<file path="src/rtl/ppcm_arbiter_pkg.sv">
// Shared types and helpers for the parallel-PCM arbiter slice.
package ppcm_arbiter_pkg;

  // Arbiter FSM states
  typedef enum logic [1:0] {
    S_INIT   = 2'd0,
    S_IDLE   = 2'd1,
    S_ISSUE  = 2'd2,
    S_ACTIVE = 2'd3
  } arb_state_e;

  localparam int MAX_MASTERS = 4;

  // Bits needed to hold an index 0..n-1 (never less than one bit)
  function automatic int get_width(input int n);
    return (n <= 2) ? 1 : $clog2(n);
  endfunction

endpackage

</file>
<file path="src/rtl/ppcm_rr_picker.sv">
// Combinational rotating-priority picker: the lowest requesting index at or
// after i_ptr (wrapping) wins. o_win is one-hot, or zero when nothing requests.
module ppcm_rr_picker
  import ppcm_arbiter_pkg::*;
#(
  parameter int NUM_MASTERS = 2,
  parameter int PW          = get_width(NUM_MASTERS)
) (
  input  logic [NUM_MASTERS-1:0] i_req,
  input  logic [PW-1:0]          i_ptr,
  output logic [NUM_MASTERS-1:0] o_win
);

  logic [PW-1:0] w_idx;

  // Scan from farthest to nearest so the nearest requester is written last
  always_comb begin
    o_win = '0;
    w_idx = '0;
    for (int k = NUM_MASTERS - 1; k >= 0; k--) begin
      w_idx = PW'((int'(i_ptr) + k) % NUM_MASTERS);
      if (i_req[w_idx]) begin
        o_win        = '0;
        o_win[w_idx] = 1'b1;
      end
    end
  end

endmodule

</file>
<file path="src/rtl/ppcm_arbiter.sv">
// ppcm_arbiter: shares one read-only parallel-PCM core among NUM_MASTERS
// requesters. One master owns the core per transaction (word or 16-byte
// burst); ack is routed to the owner only, read data is broadcast.
// Build option: define PPCM_ARB_FIXED_PRIO_EN for fixed priority (master 0
// highest, no rotating pointer). Default build is round robin.
module ppcm_arbiter
  import ppcm_arbiter_pkg::*;
#(
  parameter int NUM_MASTERS = 2,
  parameter int ADDR_BITS   = 24
) (
  input  logic                                 clk,
  input  logic                                 rst,
  input  logic [NUM_MASTERS-1:0]               m_cs,
  input  logic [NUM_MASTERS*(ADDR_BITS-2)-1:0] m_addr,
  input  logic [NUM_MASTERS-1:0]               m_burst,
  output logic [31:0]                          m_dout,
  output logic [NUM_MASTERS-1:0]               m_busy,
  output logic [NUM_MASTERS-1:0]               m_ack,
  output logic [NUM_MASTERS-1:0]               grant,
  output logic                                 core_cs,
  output logic [ADDR_BITS-3:0]                 core_addr,
  output logic                                 core_burst,
  input  logic [31:0]                          core_dout,
  input  logic                                 core_busy,
  input  logic                                 core_ack
);

  localparam int AW = ADDR_BITS - 2;
  localparam int PW = get_width(NUM_MASTERS);

  arb_state_e             r_state;
  arb_state_e             w_state_nxt;
  logic [NUM_MASTERS-1:0] r_grant;
  logic [NUM_MASTERS-1:0] w_grant_nxt;
  logic [NUM_MASTERS-1:0] w_win;
  logic [PW-1:0]          w_ptr;
  logic [PW-1:0]          w_gidx;
  logic                   w_gvld;
  logic                   w_gcs;

  ppcm_rr_picker #(
    .NUM_MASTERS (NUM_MASTERS),
    .PW          (PW)
  ) u_picker (
    .i_req (m_cs),
    .i_ptr (w_ptr),
    .o_win (w_win)
  );

  // Binary index of the registered owner, used by the request mux
  always_comb begin
    w_gidx = '0;
    for (int i = 0; i < NUM_MASTERS; i++) begin
      if (r_grant[i]) w_gidx = PW'(i);
    end
  end

  assign w_gvld     = |r_grant;
  assign w_gcs      = |(m_cs & r_grant);
  assign core_addr  = w_gvld ? m_addr[int'(w_gidx)*AW +: AW] : '0;
  assign core_burst = |(m_burst & r_grant);

  assign m_dout = core_dout;
  assign m_ack  = {NUM_MASTERS{core_ack}} & r_grant;
  assign grant  = r_grant;
  // Owner stalls for its whole transaction; others stall while they wait
  assign m_busy = {NUM_MASTERS{r_state == S_INIT}}
                | (r_grant & {NUM_MASTERS{r_state != S_IDLE}})
                | (m_cs & ~r_grant);

`ifdef PPCM_ARB_FIXED_PRIO_EN
  assign w_ptr = '0;
`else
  logic [PW-1:0] r_ptr;
  logic          w_advance;

  // A completed transaction hands first pick to the next master up
  assign w_advance = (r_state == S_ACTIVE) && !core_busy;

  // Round-robin pointer; aborted transactions leave it untouched
  always_ff @(posedge clk) begin
    if (rst)            r_ptr <= '0;
    else if (w_advance) r_ptr <= PW'((int'(w_gidx) + 1) % NUM_MASTERS);
  end

  assign w_ptr = r_ptr;
`endif

  // Next state, next grant and the core chip-select for the current state
  always_comb begin
    w_state_nxt = r_state;
    w_grant_nxt = r_grant;
    core_cs     = 1'b0;
    case (r_state)
      S_INIT: begin
        // core_busy stays high for the whole core init
        if (!core_busy) w_state_nxt = S_IDLE;
      end
      S_IDLE: begin
        if (|m_cs) begin
          w_grant_nxt = w_win;
          w_state_nxt = S_ISSUE;
        end
      end
      S_ISSUE: begin
        core_cs = w_gcs;
        if (core_busy) begin
          w_state_nxt = S_ACTIVE;
        end else if (!w_gcs) begin
          // owner withdrew before the core started: no ack, no pointer move
          w_grant_nxt = '0;
          w_state_nxt = S_IDLE;
        end
      end
      S_ACTIVE: begin
        // cs drops in the same cycle busy falls so the core never restarts
        core_cs = w_gcs & core_busy;
        if (!core_busy) begin
          w_grant_nxt = '0;
          w_state_nxt = S_IDLE;
        end
      end
      default: begin
        w_grant_nxt = '0;
        w_state_nxt = S_INIT;
      end
    endcase
  end

  // State and grant registers
  always_ff @(posedge clk) begin
    if (rst) begin
      r_state <= S_INIT;
      r_grant <= '0;
    end else begin
      r_state <= w_state_nxt;
      r_grant <= w_grant_nxt;
    end
  end

endmodule

</file>
<file path="config.mk">
export PLATFORM = ihp-sg13g2
export DESIGN_NAME = ppcm_arbiter
export DESIGN_NICKNAME = d
export VERILOG_FILES = /design/src/rtl/ppcm_arbiter_pkg.sv /design/src/rtl/ppcm_rr_picker.sv /design/src/rtl/ppcm_arbiter.sv
export SDC_FILE = /design/constraint.sdc
export NUM_CORES = 1
export LEC_CHECK = 0
export BUFFER_PORTS_ARGS = -buffer_cell sg13g2_buf_2
export CORE_MARGIN = 22
export CORE_UTILIZATION = 32
export DETAILED_ROUTE_END_ITERATION = 10
export PLACE_DENSITY_LB_ADDON = 0.08
export SYNTH_ARGS = -nofsm -noshare
export SYNTH_HDL_FRONTEND = slang
export SYNTH_SLANG_ARGS = --single-unit
</file>
<file path="constraint.sdc">
create_clock -name clk -period 2.6 [get_ports clk]
set_input_delay 0.26 -clock clk [delete_from_list [all_inputs] [get_ports clk]]
set_output_delay 0.26 -clock clk [all_outputs]
set_load 0.01 [all_outputs]
</file>
# Yosys cells after proc, flatten, opt, wreduce, memory -nomap -nowiden
# Cells that the tools add are included.
[totals]
output_inout_bits = 62
elab_cells = 66
reg_bits = 5
inputBits = 84
[classes]
n_reduce_logical = 13
add_sub_neg = 2
mux = 23
n_shift = 1
eq_ne = 10
mul = 1
n_lt_le_gt_ge = 4
bitwise_logic = 9
[ops]
columns = ["operator", "count"]
rows = [
  ["$shiftx 44x7->22", 1],
  ["$mux 22", 1],
  ["$mux 2", 10],
  ["$pmux 2 s3", 2],
  ["$and 2x2->2", 5],
  ["$ne 2x2->1 const B", 5],
  ["$reduce_or 2->1", 5],
  ["$mux 1", 7],
  ["$mul 1x4->5 const B", 1],
  ["$reduce_and 5->1", 1],
  ["$eq 2x2->1 const B", 2],
  ["$lt 1x2->1 const B", 2],
  ["$or 2x2->2", 2],
  ["$logic_and 1x1->1", 3],
  ["$ne 3x3->1 const B", 1],
  ["$reduce_and 3->1", 1],
  ["$reduce_bool 3->1", 1],
  ["$add 1x1->1 const B", 2],
  ["$demux 1 s1", 2],
  ["$eq 2x1->1 const B", 1],
  ["$ge 1x1->1 const B", 2],
  ["$logic_not 2->1", 1],
  ["$ne 2x1->1 const B", 1],
  ["$not 2->2", 1],
  ["other kinds (3)", 3],
]

# Depth between registers and ports, before layout
# Gate-level depths: netlist of run 1.
[depth]
depth_word = 9
ltp_mapped = 5
depth_no_buf = 4

# By module
# From an unflattened synthesis of run 1, not the netlist that was laid out.
[hier_totals]
hier_cells = 132
area_unflattened_um2 = 1347.2
[by_module_without_submodules]
columns = ["mod", "seq_area_each_um2", "cells_each", "n_inst", "area_per_inst_um2"]
rows = [
  ["ppcm_arbiter", 244.9, 128, 1, 1314.5],
  ["ppcm_rr_picker", 0.0, 4, 1, 32.7],
]

# Least setup slack after synthesis of run 1
# OpenSTA, ideal clock, no wires.
[synth_timing]
kind = "register -> output"
startpoint = "register r_grant[0], in the netlist grant[0]"
endpoint = "output port core_addr[7]"
path_buffers = 1
path_stages_with_launch = 5
arrival_ns = 0.685
required_time_ns = 2.340
slack_ns = 1.655
path_cell_list = "dfrbpq_1 > nor2b_1 > buf_2 > a22oi_1 > inv_1"
[synth_between]
elab_chain_cells = 2
[synth_rtl]
columns = ["item", "line", "rtl"]
rows = [
  ["from (decl)", "ppcm_arbiter.sv:34", "logic [NUM_MASTERS-1:0] r_grant;"],
  ["from (signal assigned)", "ppcm_arbiter.sv:138", "r_grant <= w_grant_nxt;"],
  ["$reduce_or 2->1", "ppcm_arbiter.sv:59", "assign w_gvld = |r_grant;"],
  ["$mux 22", "ppcm_arbiter.sv:61", "assign core_addr = w_gvld ? m_addr[int'(w_gidx)*AW +: AW] : '0;"],
  ["to (decl)", "ppcm_arbiter.sv:22", "output logic [ADDR_BITS-3:0] core_addr,"],
]
# No other way between the ends.

# Worst setup path after layout of run 1
[layout_timing]
startpoint = "register r_grant[0], in the netlist grant[0]"
endpoint = "output port core_addr[17]"
# The elaborated chain is that of the path after synthesis.

==> impl_metrics.toml, run 1 <==
[clocking]
cts_buffer_depth = 2
tritoncts = "built"
cts_root_buf = "buf_2"
htree_num_levels = 1
clock_latency_ps = 150
clock-sinks = 5
cts_buffers = 3
holdBufCountCts = 0
cts_resized = 0
path_clk_slew_ps = 50
cts_setup_buffers = 0

[power_and_ir_drop]
p_per_area_nw_per_um2 = 148
peakVddDrop_v = 0.00172
leakagePower_uw = 0.128

[logic_synthesis]
syn_area_sq_um = 1280
synth.ff_latch_count = 5
synth_top_area_share_pct = 20.3
yosysSeqAreaShare_pct = 19.1
yosysWarningCount = 1
synth_cell_types = 15
synthTopCellsByArea = "a22oi_1 20%, buf_1 20%, dfrbpq_1 19%, inv_1 10%, o21ai_1 6.4%"
syn-instance-count = 130
synth_top_cell_by_area = "a22oi_1"
synth_area_per_cell_sq_um = 9.85

[setup_path]
r2r_end = "grant[1]"
critPathMaxFanout = 8
r2r_start = "grant[0]"
critPathLaunchType = "flip-flop"
reg2reg_depth = 4
path_class = "flip-flop to output port"
crit_chain = "nor2b_1 -> buf_1 -> buf_1 -> a22oi_1 -> inv_1 -> buf_2"
cp_data_required_time_ps = 2340
cpMostUsedCell = "buf_1"
critPathTopFamily = "buffers and inverters"
cp.arrival_ps = 1360
cp_slowest_cell = "nor2b_1"
timing.critical_path.slowest_cell_delay_ps = 300
endpoint_kind = "output port"
regToRegSetupSlack_ps = 1570
path_buf_inv = 4

[layout]
multi_input_area_sq_um = 608
antennaDiodeCount = 0
seq_area_sq_um = 245
final_cell_mix = "84 x buf_2, 25 x inv_1, 24 x a22oi_1, 9 x o21ai_1, 7 x buf_1"
drive_above_1_share_pct = 44.9
area_growth_pct = 43.5
fillers = 267
nets = 272
layout.cells.non_filler = 187
final_core_util_pct = 48.3
final_common_cell = "buf_2"

[floorplan]
start_util_pct = 33.7
nWellTaps = 0
core-area_sq_um = 3800
rows = 16
num_io_pins = 146
die_y_um = 107
die_w_um = 107
dieArea_sq_um = 11500

[global_route]
grt_start_max_net_pins = 9
gr-total-overflow = 0
grt_use_total_pct = 5.43
antenna_found_initial = 0
grt_pass1_wl_um = 6540
grt_pass1_vias = 913

[sta]
maxSlewViolCount = 0
drv_fanout = 0
min_period_over_period_pct = 62.4
fin_crit_ps = 1620
final_hold_viol_count = 0
setup-tns-final_ps = 0
skew_ps = 8.36
slew_headroom_pct = 88.7
setup_viol = 0
fmax_ghz = 0.616
rsz0062_at_grt = "false"
worst_pin_slew_ps = 284

[min_path]
min_from = "rst"
whs_endpoint = "r_state[1]"
min_path_cells = 2
hold_path_class = "input port to flip-flop"

[route]
dr_wl_metal3_um = 2770
num_vias = 924
wirelength_um = 4800
dr_wl_metal4_um = 28
ant_nets = 0
post_drt_wl_per_cell_um = 25.7
first_pass_iters = 4
drt-metal2-wl_um = 2010
via_per_inst = 4.94
drt_iter0_drc = 45
drc = 0

[placed_design]
gp_congestion = 0.578
portBuffers = 81
placedCellCount = 183
dp_hpwl_um = 4300

[run_status]
outcome = "complete, no violations"

[run]
maxCapViolCount = 0
[cells in the mapped netlist, drive strengths merged]
library cell and number:
and2 2, a21oi 2, nor2 6, buf 39
tiehi 1, a22oi 24, o21ai 9, inv 24
nand2 3, nor2b 5, nand2b 6, dfrbpq 5
nor3 1, mux2 3
[through the flow]
| stage | hold WS [ps] | instance area (sq um) | worst slack (ps) | power (uW) |
|---|---|---|---|---|
| finish | 269 | 1840 | 977 | 272 |
| global route | 268 | 1840 | 803 | 289 |
| CTS | 271 | 1840 | 954 | 274 |
| detailed placement | 352 | 1810 | 1130 | 226 |
| global placement | 346 | 1810 | 1200 | 226 |
| floorplan | 316 | 1310 | 1660 | 183 |
[registers in the layout (all words and copies together), names as in the netlist]
| signal | cells |
|---|---|
| grant | 2 |
| r_state | 2 |
| r_ptr | 1 |
[worst max-delay path by stage]
stage | endpoint | cells past startpoint | startpoint
floorplan | core_addr[7] | 4 | grant[0]
global placement | core_addr[10] | 6 | grant[0]
detailed placement | core_addr[17] | 6 | grant[0]
CTS | core_addr[17] | 6 | grant[0]
global route | core_addr[11] | 6 | grant[0]
finish | core_addr[17] | 6 | grant[0]
[per-layer routing]
metal	global-route usage, %	share of wire, %
Metal5	0	0
Metal3	10.3	58
Metal2	11.4	42
Metal4	0.176	0.58
[kinds of logic (layout without fill, tap and decap cells)]
logic type,after synthesis,in the layout,share of synthesized area [%]
AOI/OAI and AO/OA,35,35,28.1
buffers and inverters,63,116,32.9
DFF,5,5,19.1
muxes,3,3,4.25
other,1,5,0.567
and+or+nand+nor,23,23,15.0
[cell type report]
type / count / area share, %
Tie cell: 5 / 1.97
Clock buffer: 3 / 1.48
Inverter: 24 / 7.11
Timing Repair Buffer: 88 / 42.7
Clock inverter: 1 / 0.296
Sequential cell: 5 / 13.3
Multi-Input combinational cell: 61 / 33.1
[power breakdown]
part	internal, uW	switching, uW
Clock	23.9	23.5
Combinational	56.8	50.9
Sequential	111	5.43
Total	192	79.8
Power figures use the tool's default switching activity.
==> inputs of run 2 (changes only) <==
--- a/config.mk
+++ b/config.mk
@@ -7,7 +7,7 @@
 export LEC_CHECK = 0
 export BUFFER_PORTS_ARGS = -buffer_cell sg13g2_buf_2
 export CORE_MARGIN = 22
-export CORE_UTILIZATION = 32
+export CORE_UTILIZATION = 29
 export DETAILED_ROUTE_END_ITERATION = 10
 export PLACE_DENSITY_LB_ADDON = 0.08
 export SYNTH_ARGS = -nofsm -noshare
==> constraint.sdc (replaced) <==
create_clock -name clk -period 1.65 [get_ports clk]
set_input_delay 0.165 -clock clk [delete_from_list [all_inputs] [get_ports clk]]
set_output_delay 0.165 -clock clk [all_outputs]
set_load 0.01 [all_outputs]
==> impl_metrics.toml, run 2 (same netlist as run 1, synthesis figures left out) <==
[run_status]
outcome = "complete, no violations"

[sta]
maxSlewViolCount = 0
skew_ps = 7.84
rsz0062_at_grt = "false"
drv_fanout = 0
final_hold_viol_count = 0
min_period_over_period_pct = 82.2
fmax_ghz = 0.737
slew_headroom_pct = 92.8
setup-tns-final_ps = 0
fin_crit_ps = 1360
worst_pin_slew_ps = 181
timing.hold.ws_ps = 179
setup_viol = 0

[clocking]
cts_root_buf = "buf_2"
cts_buffer_depth = 2
tritoncts = "built"
cts_buffers = 3
htree_num_levels = 1
path_clk_slew_ps = 40
cts_resized = 0
clock-sinks = 5
holdBufCountCts = 0
clock_latency_ps = 150
cts_setup_buffers = 0

[floorplan]
rows = 17
num_io_pins = 146
die_w_um = 110
core-area_sq_um = 4260
die_y_um = 110
nWellTaps = 0
start_util_pct = 30.1
dieArea_sq_um = 12200

[setup_path]
critPathLaunchType = "flip-flop"
cp.arrival_ps = 1190
critPathMaxFanout = 8
path_class = "flip-flop to output port"
endpoint_kind = "output port"
cp_data_required_time_ps = 1480

[power_and_ir_drop]
p_per_area_nw_per_um2 = 232
leakagePower_uw = 0.158
p_total_uw = 429
peakVddDrop_v = 0.00237

[layout]
final_cell_mix = "84 x buf_2, 25 x inv_1, 24 x a22oi_1, 9 x o21ai_1, 7 x buf_1"
final_common_cell = "buf_2"
antennaDiodeCount = 0
nets = 273
fillers = 285
drive_above_1_share_pct = 45.2
layout.cells.non_filler = 188
area_growth_pct = 44.6

[route]
num_vias = 962
via_per_inst = 5.12
drc = 0
drt_iter0_drc = 49
wirelength_um = 5480
ant_nets = 0
first_pass_iters = 4
post_drt_wl_per_cell_um = 29.2

[run]
maxCapViolCount = 0

[placed_design]
portBuffers = 81
dp_hpwl_um = 4910
gp_congestion = 0.649
placedCellCount = 184

[global_route]
grt_start_max_net_pins = 9
gr-total-overflow = 0
antenna_found_initial = 0
grt_pass1_vias = 907
grt_pass1_wl_um = 7440
grt_use_total_pct = 5.76

[min_path]
hold_path_class = "input port to flip-flop"
[run 2: cell count changes in the layout (fill, tap and decap cells not counted), sizes merged]
cell  delta
buf      +1
[run 2: layout make-up]
type / instances / area (sq um) / area share [%]
Timing Repair Buffer: 89 / 800 / 43.2
Multi-Input combinational cell: 61 / 608 / 32.8
Sequential cell: 5 / 245 / 13.2
Inverter: 24 / 131 / 7.05
Tie cell: 5 / 36.3 / 1.96
Clock buffer: 3 / 27.2 / 1.47
Clock inverter: 1 / 5.44 / 0.294
[run 2: metal layers]
metal,vias up,wire [um],GRT usage [%]
Metal2,446,2600,12.9
Metal1,506,-,-
Metal3,10,2840,10.3
Metal4,0,44,0.159
Metal5,-,0,0
[run 2: worst max-delay path: stages (launching register included)]
cell	delay, ps
dfrbpq_1	250
nor2b_1	230
buf_4	170
buf_1	170
a22oi_1	100
inv_1	40
buf_2	80
[run 2: path summary, 6_finish.rpt]
| path | from | to | cells past startpoint | slack (ps) |
|---|---|---|---|---|
| setup / recovery | grant[0] | core_addr[9] | 6 | 290 |
| hold / removal | rst | r_state[1] | 2 | 180 |
| setup reg to reg | grant[0] | grant[0] | 4 | 640 |
| hold reg to reg | r_state[0] | r_state[0] | 2 | 380 |
[run 2: per-stage QoR]
step	util, %	setup WS [ps]	instance area, sq um
2_1_floorplan	-	741	1310
6_report	43.5	293	1850
3_5_place_dp	42.8	437	1820
4_1_cts	43.5	271	1850
3_3_place_gp	42.8	502	1820
5_1_grt	43.5	173	1850
[run 2: power breakdown]
group	switching [uW]	internal, uW	total (uW)
Combinational	82.3	91.5	174
Sequential	8.77	175	184
Clock	33.3	37.5	70.9
Total	124	304	429
==> inputs of run 3 (changes only) <==
==> constraint.sdc (replaced) <==
create_clock -name clk -period 1.4 [get_ports clk]
set_input_delay 0.14 -clock clk [delete_from_list [all_inputs] [get_ports clk]]
set_output_delay 0.14 -clock clk [all_outputs]
set_load 0.01 [all_outputs]
==> impl_metrics.toml, run 3 (same netlist as run 1, synthesis figures left out) <==
[run_status]
outcome = "complete, no violations"

[layout]
antennaDiodeCount = 0
nets = 274
seq_area_sq_um = 245
final_cell_mix = "84 x buf_2, 25 x inv_1, 24 x a22oi_1, 9 x o21ai_1, 9 x buf_1"
final_core_util_pct = 43.5
fillers = 285
area_growth_pct = 44.6
final_common_cell = "buf_2"
layout.cells.non_filler = 189
multi_input_area_sq_um = 608
drive_above_1_share_pct = 44.4

[sta]
slew_headroom_pct = 90.0
skew_ps = 6.17
fmax_ghz = 0.796
drv_fanout = 0
final_hold_viol_count = 0
fin_crit_ps = 1260
rsz0062_at_grt = "false"
timing.hold.ws_ps = 160
maxSlewViolCount = 0
setup-tns-final_ps = 0
worst_pin_slew_ps = 250
min_period_over_period_pct = 89.7
setup_viol = 0

[setup_path]
cp_slowest_cell = "nor2b_1"
critPathTopFamily = "buffers and inverters"
critPathMaxFanout = 8
endpoint_kind = "output port"
path_class = "flip-flop to output port"
timing.critical_path.slowest_cell_delay_ps = 280
cp.arrival_ps = 1120
path_buf_inv = 3
cp_data_required_time_ps = 1260
critPathLaunchType = "flip-flop"
crit_chain = "nor2b_1 -> buf_1 -> a22oi_1 -> inv_1 -> buf_2"

[route]
via_per_inst = 5.05
wirelength_um = 5480
drt_iter0_drc = 38
first_pass_iters = 4
drc = 0
post_drt_wl_per_cell_um = 29.0
ant_nets = 0
num_vias = 954

[clocking]
clock_latency_ps = 140
cts_root_buf = "buf_2"
holdBufCountCts = 0
clock-sinks = 5
cts_buffer_depth = 2
htree_num_levels = 1
path_clk_slew_ps = 40
cts_buffers = 3
tritoncts = "built"
cts_setup_buffers = 0
cts_resized = 0

[global_route]
grt_start_max_net_pins = 9
grt_use_total_pct = 6.02
gr-total-overflow = 0
grt_pass1_wl_um = 7830
grt_pass1_vias = 1014
antenna_found_initial = 0

[run]
maxCapViolCount = 0

[floorplan]
core-area_sq_um = 4260
die_y_um = 110
die_w_um = 110
rows = 17
dieArea_sq_um = 12200
nWellTaps = 0
start_util_pct = 30.1
num_io_pins = 146

[placed_design]
placedCellCount = 185
gp_congestion = 0.651
dp_hpwl_um = 4970
portBuffers = 81

[power_and_ir_drop]
leakagePower_uw = 0.159
p_per_area_nw_per_um2 = 271
peakVddDrop_v = 0.00294
p_total_uw = 503

[min_path]
hold_path_class = "input port to flip-flop"
-- run 3: where the power goes --
group / internal (uW) / switching [uW]
logic: 107 / 97.8
clock network: 44.2 / 37.5
registers: 207 / 9.16
-- run 3: final cells by class --
type                            instances  share of cell area (%)
Inverter                               24                    7.05
Timing Repair Buffer                   90                    43.2
Multi-Input combinational cell         61                    32.8
Clock inverter                          1                   0.294
Sequential cell                         5                    13.2
Tie cell                                5                    1.96
Clock buffer                            3                    1.47
-- run 3: metrics by stage --
step	setup slack, ps	area [sq um]
after global routing	4.42	1850
after floorplan	491	1310
after CTS	91.0	1850
final	144	1850
after global placement	354	1820
after detailed placement	270	1820
-- run 3: path summary, 6_finish.rpt --
check	start	endpoint	slack [ps]	depth (start not counted)
setup / recovery	grant[0]	core_addr[12]	140	5
hold / removal	rst	r_state[1]	160	2
setup reg to reg	grant[0]	grant[0]	390	4
hold reg to reg	r_ptr	r_ptr	370	3
-- run 3: metal layers --
| metal | part of all wire [%] | wire (um) | vias to the layer above | GRT usage (%) |
|---|---|---|---|---|
| Metal1 | - | - | 507 | - |
| Metal2 | 47 | 2560 | 436 | 13.6 |
| Metal3 | 53 | 2890 | 11 | 10.8 |
| Metal4 | 0.57 | 31 | 0 | 0.0397 |
| Metal5 | 0 | 0 | - | 0 |
